===== config.mk =====
export PLATFORM = asap7
export DESIGN_NAME = shortest_path_engine
export DESIGN_NICKNAME = d
export VERILOG_FILES = /design/src/rtl/shortest_path_engine.sv
export SDC_FILE = /design/constraint.sdc
export NUM_CORES = 2
export LEC_CHECK = 0
export ABC_AREA = 0
export BUFFER_PORTS_ARGS = -buffer_cell BUFx4_ASAP7_75t_R
export CAP_MARGIN = 20
export CORE_UTILIZATION = 45
export CORNER = BC
export CTS_CLUSTER_SIZE = 16
export DETAILED_ROUTE_END_ITERATION = 10
export GPL_TIMING_DRIVEN = 0
export SLEW_MARGIN = 20
export SYNTH_ARGS = -nofsm -noshare
export SYNTH_HDL_FRONTEND = slang
export SYNTH_SLANG_ARGS = --single-unit
export TNS_END_PERCENT = 1

===== constraint.sdc =====
# times in ps, capacitances in fF
create_clock -name clock -period 7100 [get_ports clock]
set_clock_uncertainty 15 [all_clocks]
set_input_delay 355 -clock clock [delete_from_list [all_inputs] [get_ports clock]]
set_output_delay 355 -clock clock [all_outputs]
set_load 10 [all_outputs]

===== src/rtl/shortest_path_engine.sv =====
// Dijkstra single-source shortest-path engine: LANES edge weights per memory word, LANES relaxations per cycle.
// Optional statistics counters are enabled by defining SPE_STATS_EN.
module shortest_path_engine #(
    parameter int MAX_NODES   = 16,
    parameter int LANES       = 4,
    parameter int INDEX_WIDTH = 4,
    parameter int VALUE_WIDTH = 16,
    parameter int MADDR_WIDTH = 16
) (
    input  logic                         clock,
    input  logic                         reset_n,
    input  logic                         start,
    input  logic                         full_sweep,
    input  logic [INDEX_WIDTH-1:0]       source,
    input  logic [INDEX_WIDTH-1:0]       destination,
    input  logic [INDEX_WIDTH:0]         number_of_nodes,
    input  logic [MADDR_WIDTH-1:0]       base_address,
    output logic                         mem_read_enable,
    output logic [MADDR_WIDTH-1:0]       mem_addr,
    input  logic                         mem_read_ready,
    input  logic [LANES*VALUE_WIDTH-1:0] mem_read_data,
    output logic                         busy,
    output logic                         done,
    output logic                         found,
    output logic                         error,
    input  logic [INDEX_WIDTH-1:0]       query_index,
    output logic [VALUE_WIDTH-1:0]       query_distance,
    output logic [INDEX_WIDTH-1:0]       query_prev
`ifdef SPE_STATS_EN
    ,
    output logic [31:0]                  stat_cycles,
    output logic [31:0]                  stat_reads,
    output logic [15:0]                  stat_relax
`endif
);

    localparam int WPR = MAX_NODES / LANES;
    localparam int WW  = INDEX_WIDTH + 1;
    localparam logic [VALUE_WIDTH-1:0] INF  = '1;
    localparam logic [INDEX_WIDTH-1:0] NONE = '1;

    localparam logic [2:0] S_IDLE   = 3'd0;
    localparam logic [2:0] S_INIT   = 3'd1;
    localparam logic [2:0] S_SELECT = 3'd2;
    localparam logic [2:0] S_FETCH  = 3'd3;
    localparam logic [2:0] S_RELAX  = 3'd4;
    localparam logic [2:0] S_DONE   = 3'd5;

    logic [2:0]                   state_reg;
    logic                         busy_reg;
    logic                         done_reg;
    logic                         found_reg;
    logic                         error_reg;
    logic                         rd_en_reg;
    logic [MADDR_WIDTH-1:0]       addr_reg;
    logic                         full_sweep_reg;
    logic [INDEX_WIDTH-1:0]       src_reg;
    logic [INDEX_WIDTH-1:0]       dst_reg;
    logic [INDEX_WIDTH-1:0]       cur_reg;
    logic [INDEX_WIDTH:0]         num_reg;
    logic [MADDR_WIDTH-1:0]       base_reg;
    logic [WW-1:0]                word_reg;
    logic [LANES*VALUE_WIDTH-1:0] data_reg;
    logic [VALUE_WIDTH-1:0]       dist_reg [MAX_NODES];
    logic [INDEX_WIDTH-1:0]       prev_reg [MAX_NODES];
    logic [MAX_NODES-1:0]         visited_reg;

    logic                         start_accept;
    logic                         cfg_bad;
    logic                         last_word;
    logic                         sel_valid;
    logic [INDEX_WIDTH-1:0]       sel_idx;
    logic [VALUE_WIDTH-1:0]       sel_min;
    logic [VALUE_WIDTH-1:0]       dist_cur;
    logic [VALUE_WIDTH-1:0]       lane_weight [LANES];
    logic [VALUE_WIDTH-1:0]       lane_alt    [LANES];
    logic [MAX_NODES-1:0]         relax_en;

    assign start_accept = start && ((state_reg == S_IDLE) || (state_reg == S_DONE));
    assign cfg_bad   = (num_reg == '0) || (32'(num_reg) > MAX_NODES) || ({1'b0, src_reg} >= num_reg);
    assign last_word = ((32'(word_reg) + 32'd1) * LANES) >= 32'(num_reg);
    assign dist_cur  = dist_reg[cur_reg];

    // Strict less-than keeps the lowest index on ties and never selects an INF node.
    always_comb begin
        sel_valid = 1'b0;
        sel_idx   = '0;
        sel_min   = INF;
        for (int i = 0; i < MAX_NODES; i++) begin
            if (i < int'(num_reg) && !visited_reg[i] && dist_reg[i] < sel_min) begin
                sel_valid = 1'b1;
                sel_idx   = INDEX_WIDTH'(i);
                sel_min   = dist_reg[i];
            end
        end
    end

    genvar gi;
    generate
        for (gi = 0; gi < LANES; gi++) begin : g_lane
            logic [VALUE_WIDTH:0] sum;
            assign lane_weight[gi] = data_reg[gi*VALUE_WIDTH +: VALUE_WIDTH];
            assign sum             = {1'b0, dist_cur} + {1'b0, lane_weight[gi]};
            assign lane_alt[gi]    = sum[VALUE_WIDTH] ? INF : sum[VALUE_WIDTH-1:0];
        end
        // Node gi lives in word gi/LANES, lane gi%LANES of its row.
        for (gi = 0; gi < MAX_NODES; gi++) begin : g_node
            assign relax_en[gi] = (state_reg == S_RELAX) &&
                                  (word_reg == WW'(gi / LANES)) &&
                                  (WW'(gi) < num_reg) &&
                                  !visited_reg[gi] &&
                                  (lane_weight[gi % LANES] != INF) &&
                                  (lane_alt[gi % LANES] < dist_reg[gi]);
        end
    endgenerate

    always_ff @(posedge clock or negedge reset_n) begin
        if (!reset_n) begin
            state_reg      <= S_IDLE;
            busy_reg       <= 1'b0;
            done_reg       <= 1'b0;
            found_reg      <= 1'b0;
            error_reg      <= 1'b0;
            rd_en_reg      <= 1'b0;
            addr_reg       <= '0;
            full_sweep_reg <= 1'b0;
            src_reg        <= '0;
            dst_reg        <= '0;
            cur_reg        <= '0;
            num_reg        <= '0;
            base_reg       <= '0;
            word_reg       <= '0;
            data_reg       <= '0;
            visited_reg    <= '0;
            for (int i = 0; i < MAX_NODES; i++) begin
                dist_reg[i] <= INF;
                prev_reg[i] <= NONE;
            end
        end else begin
            case (state_reg)
                S_IDLE, S_DONE: begin
                    if (start) begin
                        full_sweep_reg <= full_sweep;
                        src_reg        <= source;
                        dst_reg        <= destination;
                        num_reg        <= number_of_nodes;
                        base_reg       <= base_address;
                        busy_reg       <= 1'b1;
                        done_reg       <= 1'b0;
                        state_reg      <= S_INIT;
                    end
                end
                S_INIT: begin
                    found_reg <= 1'b0;
                    if (cfg_bad) begin
                        error_reg <= 1'b1;
                        busy_reg  <= 1'b0;
                        done_reg  <= 1'b1;
                        state_reg <= S_DONE;
                    end else begin
                        error_reg   <= 1'b0;
                        visited_reg <= '0;
                        for (int i = 0; i < MAX_NODES; i++) begin
                            dist_reg[i] <= INF;
                            prev_reg[i] <= NONE;
                        end
                        dist_reg[src_reg] <= '0;
                        state_reg         <= S_SELECT;
                    end
                end
                S_SELECT: begin
                    if (!sel_valid) begin
                        busy_reg  <= 1'b0;
                        done_reg  <= 1'b1;
                        found_reg <= full_sweep_reg && (dist_reg[dst_reg] != INF);
                        state_reg <= S_DONE;
                    end else begin
                        cur_reg              <= sel_idx;
                        visited_reg[sel_idx] <= 1'b1;
                        word_reg             <= '0;
                        if (!full_sweep_reg && sel_idx == dst_reg) begin
                            busy_reg  <= 1'b0;
                            done_reg  <= 1'b1;
                            found_reg <= 1'b1;
                            state_reg <= S_DONE;
                        end else begin
                            addr_reg  <= base_reg + MADDR_WIDTH'(sel_idx) * MADDR_WIDTH'(WPR);
                            rd_en_reg <= 1'b1;
                            state_reg <= S_FETCH;
                        end
                    end
                end
                S_FETCH: begin
                    if (mem_read_ready) begin
                        data_reg  <= mem_read_data;
                        rd_en_reg <= 1'b0;
                        state_reg <= S_RELAX;
                    end
                end
                S_RELAX: begin
                    for (int i = 0; i < MAX_NODES; i++) begin
                        if (relax_en[i]) begin
                            dist_reg[i] <= lane_alt[i % LANES];
                            prev_reg[i] <= cur_reg;
                        end
                    end
                    word_reg <= word_reg + 1'b1;
                    if (last_word) begin
                        state_reg <= S_SELECT;
                    end else begin
                        addr_reg  <= addr_reg + 1'b1;
                        rd_en_reg <= 1'b1;
                        state_reg <= S_FETCH;
                    end
                end
                default: state_reg <= S_IDLE;
            endcase
        end
    end

`ifdef SPE_STATS_EN
    logic [31:0] cycles_reg;
    logic [31:0] reads_reg;
    logic [15:0] relax_reg;
    logic [15:0] relax_count;

    always_comb begin
        relax_count = '0;
        for (int i = 0; i < MAX_NODES; i++) begin
            relax_count = relax_count + 16'(relax_en[i]);
        end
    end

    always_ff @(posedge clock or negedge reset_n) begin
        if (!reset_n) begin
            cycles_reg <= '0;
            reads_reg  <= '0;
            relax_reg  <= '0;
        end else if (start_accept) begin
            cycles_reg <= '0;
            reads_reg  <= '0;
            relax_reg  <= '0;
        end else begin
            if (busy_reg) cycles_reg <= cycles_reg + 1'b1;
            if (state_reg == S_FETCH && mem_read_ready) reads_reg <= reads_reg + 1'b1;
            relax_reg <= relax_reg + relax_count;
        end
    end

    assign stat_cycles = cycles_reg;
    assign stat_reads  = reads_reg;
    assign stat_relax  = relax_reg;
`else
    logic unused_accept;
    assign unused_accept = start_accept;
`endif

    assign busy            = busy_reg;
    assign done            = done_reg;
    assign found           = found_reg;
    assign error           = error_reg;
    assign mem_read_enable = rd_en_reg;
    assign mem_addr        = addr_reg;
    assign query_distance  = dist_reg[query_index];
    assign query_prev      = prev_reg[query_index];

endmodule


==> impl_metrics.yaml <==
outcome:
  run_status: "finished with violations"
  violations: "max-slew violations"
yosys:
  ys_types: 62
  yosys-top-cells-area: "DFFASRHQNx1_ASAP7_75t_R, AO21x1_ASAP7_75t_R, NAND2x1_ASAP7_75t_R"
  synth_sequential_area_ratio_pct: 24.2
  ys_dominant_reg_cell: "DFFASRHQNx1_ASAP7_75t_R"
  synthesis.instances: 5943
  synth.top_cells.by_count: "AO21x1_ASAP7_75t_R, NAND2x1_ASAP7_75t_R, DFFASRHQNx1_ASAP7_75t_R, INVx1_ASAP7_75t_R, BUFx2_ASAP7_75t_R"
  synth.avg_cell_area_um2: 0.122
  synth.cell_area_um2: 725
  synth-warning-count: 1
  yosys.cell_count.top_type: "AO21x1_ASAP7_75t_R"
  post-synth-top-area-fraction_pct: 24.2
  ys_seq_elements: 463
  yosysTopAreaCell: "DFFASRHQNx1_ASAP7_75t_R"
  async_reset_ff_share_pct: 100
cts:
  numCtsBuffers: 35
  post_cts.repair.setup_buffers: 0
  hold_fix_buffers_at_cts: 0
  cts_tree: "built"
  cts_repair_resize_count: 0
  path_clk_slew_ps: 11
  clk_latency_ps: 82
  cts.path.max_buffers: 3
  htree_levels: 2
  cts.sink_count: 463
  cts_root_buf: "BUFx8_ASAP7_75t_R"
die:
  std_cell_rows: 148
  fp.dieArea_mm2: 0.00178
  num_io_pins: 143
  floorplan.core_area_mm2: 0.00160
  initial_utilization_pct: 45.3
  floorplan.die.width_um: 42.1
  die-height_um: 42.1
route:
  drcViolationCount: 0
  ant_nets: 0
  detailroute.via_count: 69100
  drtPass1Iterations: 5
  totalWireLength_um: 33900
  initialDrtViolationCount: 1960
  wl_per_cell_um: 4.87
  avgViaCountPerCell: 9.92
timing:
  grt_setup_unrepaired: "false"
  timing.final.hold_violations: 0
  period_needed_ps: 2761
  period_share_pct: 38.9
  whs_ps: 24.2
  timing_max_transition_violations_final: 55
  setup_viol_count_final: 0
  timing.max_slew.rel_slack_pct: -20.7
  postLayoutSetupSlackWorst_ps: 4339
  finalSetupTns_ps: 0
  tightestPinTransition_ps: 386
  fmax_mhz: 362
setup_path:
  cpMostUsedCell: "BUFx4f_ASAP7_75t_R"
  crit_required_ps: 7148
  timing.critical_path.buf_inv: 21
  critical_path_class: "reg2reg"
  cp_top_family: "compound AO/OA/AOI/OAI gates"
  crit-reg2reg-capture: "mem_addr[14]"
  worstSetupStartpointType: "flip-flop"
  cp-end-kind: "flip-flop"
  reg_to_reg_start: "num_reg[4]"
  timing.critical_path.slowest_cell_delay_ps: 57
  timing.critical_path.depth: 107
  critical_path.max_fanout: 10
  critical-path-slowest-cell: "DFFASRHQNx1_ASAP7_75t_R"
  r2r.worst_path.cells: 107
  timing.critical_path.arrival_ps: 2809
  rrSetupSlack_ps: 4339
placed_design:
  last_weighted_congestion_value_of_the_routability_driven_placer: 0.766
  dp.final_hpwl_um: 26900
  place_worst_setup_slack_ps: 4412
  io_buffers: 140
  dp_cells: 6922
hold_path:
  min_path_type: "reg2reg"
  whs_path_depth: 1
  hp-start: "done"
  hold-path-endpoint: "done"
final_layout:
  antennaDiodeCount: 0
  largest_register_ffs: 256
  synthToLayoutAreaGrowth_pct: 8.37
  drive_above_1_share_pct: 38.5
  finish.net_count: 6706
  final-instance-count-excl-fill: 6970
grt:
  via_count_of_the_first_global_routing_pass: 55000
  track_usage_pct: 22.0
  grt_pass1_wl_um: 43600
  global_route.overflow_total: 0
  grt_max_degree: 95
flow_run:
  count_of_maximum_capacitance_violations: 0
cells in the final DEF, fill, tap and decap left out, types with 50 or more instances in the layout:
cell | synthesis | layout
MAJx2_ASAP7_75t_R | 344 | 344
AND2x2_ASAP7_75t_R | 215 | 215
AO211x2_ASAP7_75t_R | 50 | 50
OA211x2_ASAP7_75t_R | 375 | 375
NAND2x1_ASAP7_75t_R | 560 | 560
OAI21x1_ASAP7_75t_R | 178 | 178
TIEHIx1_ASAP7_75t_R | 1 | 463
OR3x1_ASAP7_75t_R | 277 | 277
AO221x1_ASAP7_75t_R | 50 | 50
BUFx2_ASAP7_75t_R | 392 | 394
BUFx6f_ASAP7_75t_R | 58 | 58
AOI21x1_ASAP7_75t_R | 146 | 146
INVx1_ASAP7_75t_R | 462 | 462
OR2x2_ASAP7_75t_R | 139 | 139
AO21x1_ASAP7_75t_R | 655 | 655
OR4x1_ASAP7_75t_R | 116 | 116
BUFx4_ASAP7_75t_R | 4 | 143
OA21x2_ASAP7_75t_R | 330 | 330
NOR2x1_ASAP7_75t_R | 201 | 201
BUFx4f_ASAP7_75t_R | 66 | 66
DFFASRHQNx1_ASAP7_75t_R | 463 | 463
XNOR2x2_ASAP7_75t_R | 153 | 153
AND3x1_ASAP7_75t_R | 199 | 199
metal layers:
metal / global-route usage, % / up-vias / routed length, um
M1: - / 21800 / -
M2: 42.9 / 37700 / 9650
M3: 39.3 / 7730 / 14300
M4: 14.4 / 1598 / 6510
M5: 11.9 / 231 / 3020
M6: 1.06 / 51 / 297
M7: 1.05 / - / 197
how the worst max path moves through the flow:
stage	slack, ps	start	to
after floorplan	4645	num_reg[4]	mem_addr[14]
after global placement	4418	num_reg[4]	mem_addr[14]
after detailed placement	4412	num_reg[4]	mem_addr[14]
after CTS	4396	num_reg[2]	mem_addr[14]
after global routing	4293	num_reg[4]	mem_addr[14]
final	4339	num_reg[4]	mem_addr[14]
worst register-to-register path: cells and delay by family, from the launching register on:
kind            cells  stage delay (ps)
simple gates       30              819
compound gates     50             1187
buf+inv            21              513
fa+ha+maj           2               57
xor+xnor            4               95
flops               1               57
cells by family (layout without fill, tap and decap cells):
group	after synthesis	after routing	synth area share, %
AOI/OAI and AO/OA	2013	2013	31.3
xor gates and xnor gates	199	199	4.42
adders and majority gates	356	356	6.56
buffers and inverters	1032	1226	9.72
DFF	463	463	24.2
other	1	463	0.00603
and+or+nand+nor	1879	1879	23.8
stage by stage:
step,util [%],instance area (um2)
floorplan,-,745
global placement,48.1,770
detailed placement,48.3,773
CTS,49.0,784
global route,49.1,786
finish,49.1,786
final cells by class:
cell class / count / area (um2)
buffer: 569 / 50.2
clock buffer: 39 / 11.1
clock inverter: 5 / 0.598
fill: 9061 / 815
inverter: 463 / 20.3
multi-input combinational: 4447 / 479
sequential: 463 / 176
tap: 371 / 10.8
tie: 463 / 20.3
timing repair buffer: 150 / 18.0
Power is left out: the tool's default activity adds up to more than one toggle a clock period on the data nets, which glitch-free logic cannot reach.
